$ cat src/rtl/wave_table_reader.sv
// Wavetable oscillator reader: phase accumulator, table fetch, then linear interpolation
// within each of two octave banks and a crossfade between them.
module wave_table_reader (
    input  logic                Clk,
    input  logic                Reset,
    input  logic                sampleTick,
    input  logic                noteOn,
    input  logic [31:0]         phaseInc,
    input  logic [7:0]          octaveIn,
    input  logic [7:0]          xfade,
    output logic [11:0]         sampAddrA,
    output logic                readEn,
    output logic [7:0]          octave,
    input  logic signed [15:0]  interp0,
    input  logic signed [15:0]  interp1,
    input  logic signed [15:0]  anti0,
    input  logic signed [15:0]  anti1,
    output logic signed [15:0]  sampleOut,
    output logic                sampleValid,
    output logic                busy,
    output logic                overrun
);

    localparam int unsigned PHASE_W = 32;
    localparam int unsigned ADDR_W  = 12;
    localparam int unsigned FRAC_W  = 12;
    localparam int unsigned SAMP_W  = 16;
    localparam int unsigned DIFF_W  = SAMP_W + 1;
    localparam int unsigned XF_W    = 8;
    localparam int unsigned PI_W    = 30;
    localparam int unsigned PM_W    = 26;

    typedef enum logic [2:0] {
        IDLE   = 3'd0,
        ISSUE  = 3'd1,
        WAIT   = 3'd2,
        INTERP = 3'd3,
        MIX    = 3'd4,
        OUT    = 3'd5
    } state_t;

    state_t r_state;
    state_t w_next;
    logic   w_accept;

    logic [PHASE_W-1:0]       r_phase;
    logic [FRAC_W-1:0]        r_frac;
    logic [XF_W-1:0]          r_xfade;
    logic signed [SAMP_W-1:0] r_a0, r_b0, r_a1, r_b1;
    logic signed [SAMP_W-1:0] r_s0, r_s1;

    logic signed [DIFF_W-1:0] w_d0, w_d1, w_dm;
    logic signed [PI_W-1:0]   w_p0, w_p1;
    logic signed [PM_W-1:0]   w_pm;
    logic signed [SAMP_W-1:0] w_s0, w_s1, w_y;

    // State register
    always_ff @(posedge Clk) begin
        if (Reset) begin
            r_state <= IDLE;
        end else begin
            r_state <= w_next;
        end
    end

    // Next-state logic: a tick is accepted only from IDLE
    always_comb begin
        w_next   = r_state;
        w_accept = 1'b0;
        case (r_state)
            IDLE: begin
                if (sampleTick) begin
                    w_next   = ISSUE;
                    w_accept = 1'b1;
                end
            end
            ISSUE:   w_next = WAIT;
            WAIT:    w_next = INTERP;
            INTERP:  w_next = MIX;
            MIX:     w_next = OUT;
            OUT:     w_next = IDLE;
            default: w_next = IDLE;
        endcase
    end

    // Per-bank interpolation and crossfade; all differences are 17-bit signed, weights zero-extended
    always_comb begin
        w_d0 = {r_b0[SAMP_W-1], r_b0} - {r_a0[SAMP_W-1], r_a0};
        w_d1 = {r_b1[SAMP_W-1], r_b1} - {r_a1[SAMP_W-1], r_a1};
        w_p0 = PI_W'(w_d0) * PI_W'($signed({1'b0, r_frac}));
        w_p1 = PI_W'(w_d1) * PI_W'($signed({1'b0, r_frac}));
        w_s0 = r_a0 + SAMP_W'(w_p0 >>> FRAC_W);
        w_s1 = r_a1 + SAMP_W'(w_p1 >>> FRAC_W);
        w_dm = {r_s1[SAMP_W-1], r_s1} - {r_s0[SAMP_W-1], r_s0};
        w_pm = PM_W'(w_dm) * PM_W'($signed({1'b0, r_xfade}));
        w_y  = r_s0 + SAMP_W'(w_pm >>> XF_W);
    end

    // Datapath and registered outputs
    always_ff @(posedge Clk) begin
        if (Reset) begin
            r_phase     <= '0;
            r_frac      <= '0;
            r_xfade     <= '0;
            r_a0        <= '0;
            r_b0        <= '0;
            r_a1        <= '0;
            r_b1        <= '0;
            r_s0        <= '0;
            r_s1        <= '0;
            sampAddrA   <= '0;
            readEn      <= 1'b0;
            octave      <= '0;
            sampleOut   <= '0;
            sampleValid <= 1'b0;
            busy        <= 1'b0;
            overrun     <= 1'b0;
        end else begin
            // noteOn wins over the increment; the accepted tick still sees the old phase
            if (noteOn) begin
                r_phase <= '0;
            end else if (w_accept) begin
                r_phase <= r_phase + phaseInc;
            end

            if (w_accept) begin
                sampAddrA <= r_phase[PHASE_W-1 -: ADDR_W];
                r_frac    <= r_phase[PHASE_W-ADDR_W-1 -: FRAC_W];
                octave    <= octaveIn;
                r_xfade   <= xfade;
            end

            readEn <= w_accept && (octaveIn != 8'd0);

            if (sampleTick && (r_state != IDLE)) begin
                overrun <= 1'b1;
            end

            // Table data arrives one cycle after the read; a skipped read yields silence
            if (r_state == WAIT) begin
                if (octave != 8'd0) begin
                    r_a0 <= interp0;
                    r_b0 <= anti0;
                    r_a1 <= interp1;
                    r_b1 <= anti1;
                end else begin
                    r_a0 <= '0;
                    r_b0 <= '0;
                    r_a1 <= '0;
                    r_b1 <= '0;
                end
            end

            if (r_state == INTERP) begin
                r_s0 <= w_s0;
                r_s1 <= w_s1;
            end

            if (r_state == MIX) begin
                sampleOut <= w_y;
            end

            sampleValid <= (r_state == MIX);
            busy        <= (w_next != IDLE);
        end
    end

endmodule

$ cat config.mk
export PLATFORM = ihp-sg13g2
export DESIGN_NAME = wave_table_reader
export DESIGN_NICKNAME = d
export VERILOG_FILES = /design/src/rtl/wave_table_reader.sv
export SDC_FILE = /design/constraint.sdc
export NUM_CORES = 2
export LEC_CHECK = 0
export BUFFER_PORTS_ARGS = -buffer_cell sg13g2_buf_2
export CORE_MARGIN = 20
export CORE_UTILIZATION = 60
export DETAILED_ROUTE_END_ITERATION = 10
export PLACE_DENSITY = 0.84
export SYNTH_ARGS = -nofsm -noshare
export SYNTH_HDL_FRONTEND = slang
export SYNTH_SLANG_ARGS = --single-unit
$ cat constraint.sdc
create_clock -name Clk -period 10.4 [get_ports Clk]
set_input_delay 0.52 -clock Clk [delete_from_list [all_inputs] [get_ports Clk]]
set_output_delay 0.52 -clock Clk [all_outputs]
set_load 0.01 [all_outputs]
==> flow_summary.toml <==
[die]
core_sq_mm = 0.128
start_util = 0.609
core.rowCount = 94
die_h_um = 400
die_w_um = 400
die_area_sq_mm = 0.160
nWellTaps = 0
ios = 156

[placed_design]
gp_congestion = 0.602
dpl.cell_count = 7147
dpl.hpwl_um = 162000
pre_cts_slack_ns = 2.73
port_buffers = 155

[global_route]
antenna_found_initial = 0
grt_usage = 0.152
grt_pass1_wl_um = 298000
grt_start_max_net_pins = 17
grt-ovfl-total = 0
grt_pass1_vias = 44798

[clock_tree]
cts_setup_buffers = 0
clk_latency_ns = 0.31
hold_buffers = 0
numCtsBuffers = 49
clk_pin_slew_ns = 0.02
root_buffer = "buf_16"
h-tree-depth = 5
cts_resized = 0
cts_tree = "built"
clockBufferDepth = 3
clock_sinks = 191

[setup_path]
arrival_ns = 8.02
critPathMaxStageDelay_ns = 0.44
rr_worst_depth = 41
crit_top_cell = "o21ai_1"
worstPathRequired_ns = 10.56
crit_fanout = 8
path_class = "flip-flop to flip-flop"
endpoint_kind = "flip-flop"
cp-start-kind = "flip-flop"
worst_path_max_delay_cell = "nand4_1"
ff2ff_setup_slack_ns = 2.54

[hold_path]
hold_depth = 2
hp-class = "flip-flop to flip-flop"

[synth]
synth.most_common_cell = "nand2_1"
synthTopCellsByArea = "xnor2_1 14%, dfrbpq_1 12%, nand2_1 9.0%, o21ai_1 7.8%, nor2_1 7.3%"
synthXorXnorAreaFrac = 0.189
synth_top_area_frac = 0.140
yosysSeqAreaShare = 0.120
synth_seq_cells = 191
synth-main-ff-cell = "dfrbpq_1"
syn_avg_cell_area_sq_um = 10.7
synth_comb_area_leader = "simple AND/OR/NAND/NOR gates"
syn-cell-area_sq_mm = 0.0778
yosysWarnings = 1
yosys-mux-area-fraction = 0.0150
syn-instance-count = 7276
synth-simple-area-share = 0.345
synth_top_cell_by_area = "xnor2_1"
ys_types = 37
netlist_top_cells_count = "962 x nand2_1, 783 x nor2_1, 752 x xnor2_1"
synth-compound-area-share = 0.225

[route]
dr_wl_metal4_um = 21700
wl_metal2_um = 88000
drt_pass1_iterations = 5
post-route-drc-count = 0
metal3WireLength_um = 83200
antenna_left = 0
wirelength_um = 195000
wl_per_cell_um = 27.0
drtIter0Drc = 4619
top_layer_used = "Metal5"
via_count = 49775
via_per_inst = 6.92

[sta]
drv_fanout = 1
max_freq_mhz = 127
skew_ns = 0.0271
hold_violations = 0
grt_setup_unrepaired = "false"
period_share = 0.756
tns_ns = 0
slew-limit-headroom = 0.662
setup_ws_ns = 2.54
setup_viol = 0
maxSlewViolCount = 0
min_period_ns = 7.86
tightest_slew_ns = 0.848

[run_status]
status = "complete, but fails checks"
violations = "max-fanout violations"

[finish]
syn2layout_area_growth_pct = 1.23
layout-drive-gt1-share = 0.0308
post_layout_nonfiller_instances = 7197
nets = 7314
diodes = 0

[pwr]
ir_drop_uv = 2210
power_leakage_nw = 3380
power_density_mw_per_mm2 = 48.7

[job]
cap_violations = 0
==> placed cells by master (no fill, tap or decap), types with 37 or more instances in the layout <==
cell / instances
and3_1: 72
nand2_1: 962
nand2b_1: 161
mux2_1: 63
nand3_1: 262
a21oi_1: 544
tiehi: 191
nand4_1: 107
inv_1: 203
or2_1: 130
xnor2_1: 752
buf_16: 49
nor4_1: 63
and2_1: 163
o21ai_1: 668
or3_1: 55
a22oi_1: 242
xor2_1: 259
a221oi_1: 108
dfrbpq_1: 191
buf_2: 155
nor2b_1: 134
nor3_1: 173
a21o_1: 177
nor2_1: 783
buf_1: 424
and4_1: 37
==> worst max-delay path, delay by kind of cell (launching register included) <==
| kind | cells | cell delay (ns) |
|---|---|---|
| buffers and inverters | 3 | 0.58 |
| AO/OA/AOI/OAI | 21 | 3.57 |
| AND/OR/NAND/NOR | 11 | 2.13 |
| flip-flops | 1 | 0.25 |
| multiplexers | 2 | 0.31 |
| XOR/XNOR | 4 | 0.84 |
==> area by class of cell <==
type / instances / area (sq um)
Multi-Input combinational cell: 5983 / 60200
Fill cell: 7215 / 49000
Sequential cell: 191 / 9360
Timing Repair Buffer: 579 / 4480
Clock buffer: 49 / 2220
Tie cell: 191 / 1390
Inverter: 203 / 1110
Clock inverter: 1 / 5.44
==> where the power goes <==
| group | internal, W | switching (W) | total [W] |
|---|---|---|---|
| Combinational | 0.000543 | 0.00123 | 0.00177 |
| Clock | 0.000683 | 0.000281 | 0.000966 |
| Sequential | 0.00105 | 0.0000415 | 0.00110 |
| Total | 0.00228 | 0.00155 | 0.00383 |
==> metrics by stage <==
stage               utilization  power [W]  hold WS [ns]  instance area (sq um)
floorplan                     -    0.00243         0.283                  79100
global placement          0.599    0.00275         0.274                  76500
detailed placement        0.599    0.00280         0.275                  76500
CTS                       0.616    0.00378         0.269                  78700
global route              0.616    0.00400         0.300                  78700
finish                    0.616    0.00383         0.280                  78700
==> state kept, by name (all words and copies together), names as in the netlist, 12 cells and up <==
name       cells
r_s1          16
r_a1          16
r_b1          16
r_s0          16
r_phase       32
sampleOut     16
r_frac        12
r_a0          16
r_b0          16
sampAddrA     12
==> routing by layer <==
metal   vias to the layer above  track usage
Metal1                    24026            -
Metal2                    22509        0.365
Metal3                     3139        0.236
Metal4                      101       0.0160
Metal5                        -      0.00320
==> logic make-up (layout without fill, tap and decap cells) <==
| kind of cell | Yosys count | after routing |
|---|---|---|
| other cells | 1 | 191 |
| compound gates | 1745 | 1745 |
| flops | 191 | 191 |
| simple gates | 3163 | 3163 |
| mux | 64 | 64 |
| buf+inv | 1101 | 832 |
| xor+xnor | 1011 | 1011 |
==> final timing paths <==
| kind | start | endpoint |
|---|---|---|
| worst max-delay path | r_a1[0] | r_s1[15] |
| worst min-delay path | overrun | overrun |
| worst max register to register | r_a1[0] | r_s1[15] |
| worst min register to register | overrun | overrun |
Power figures use the tool's default switching activity.
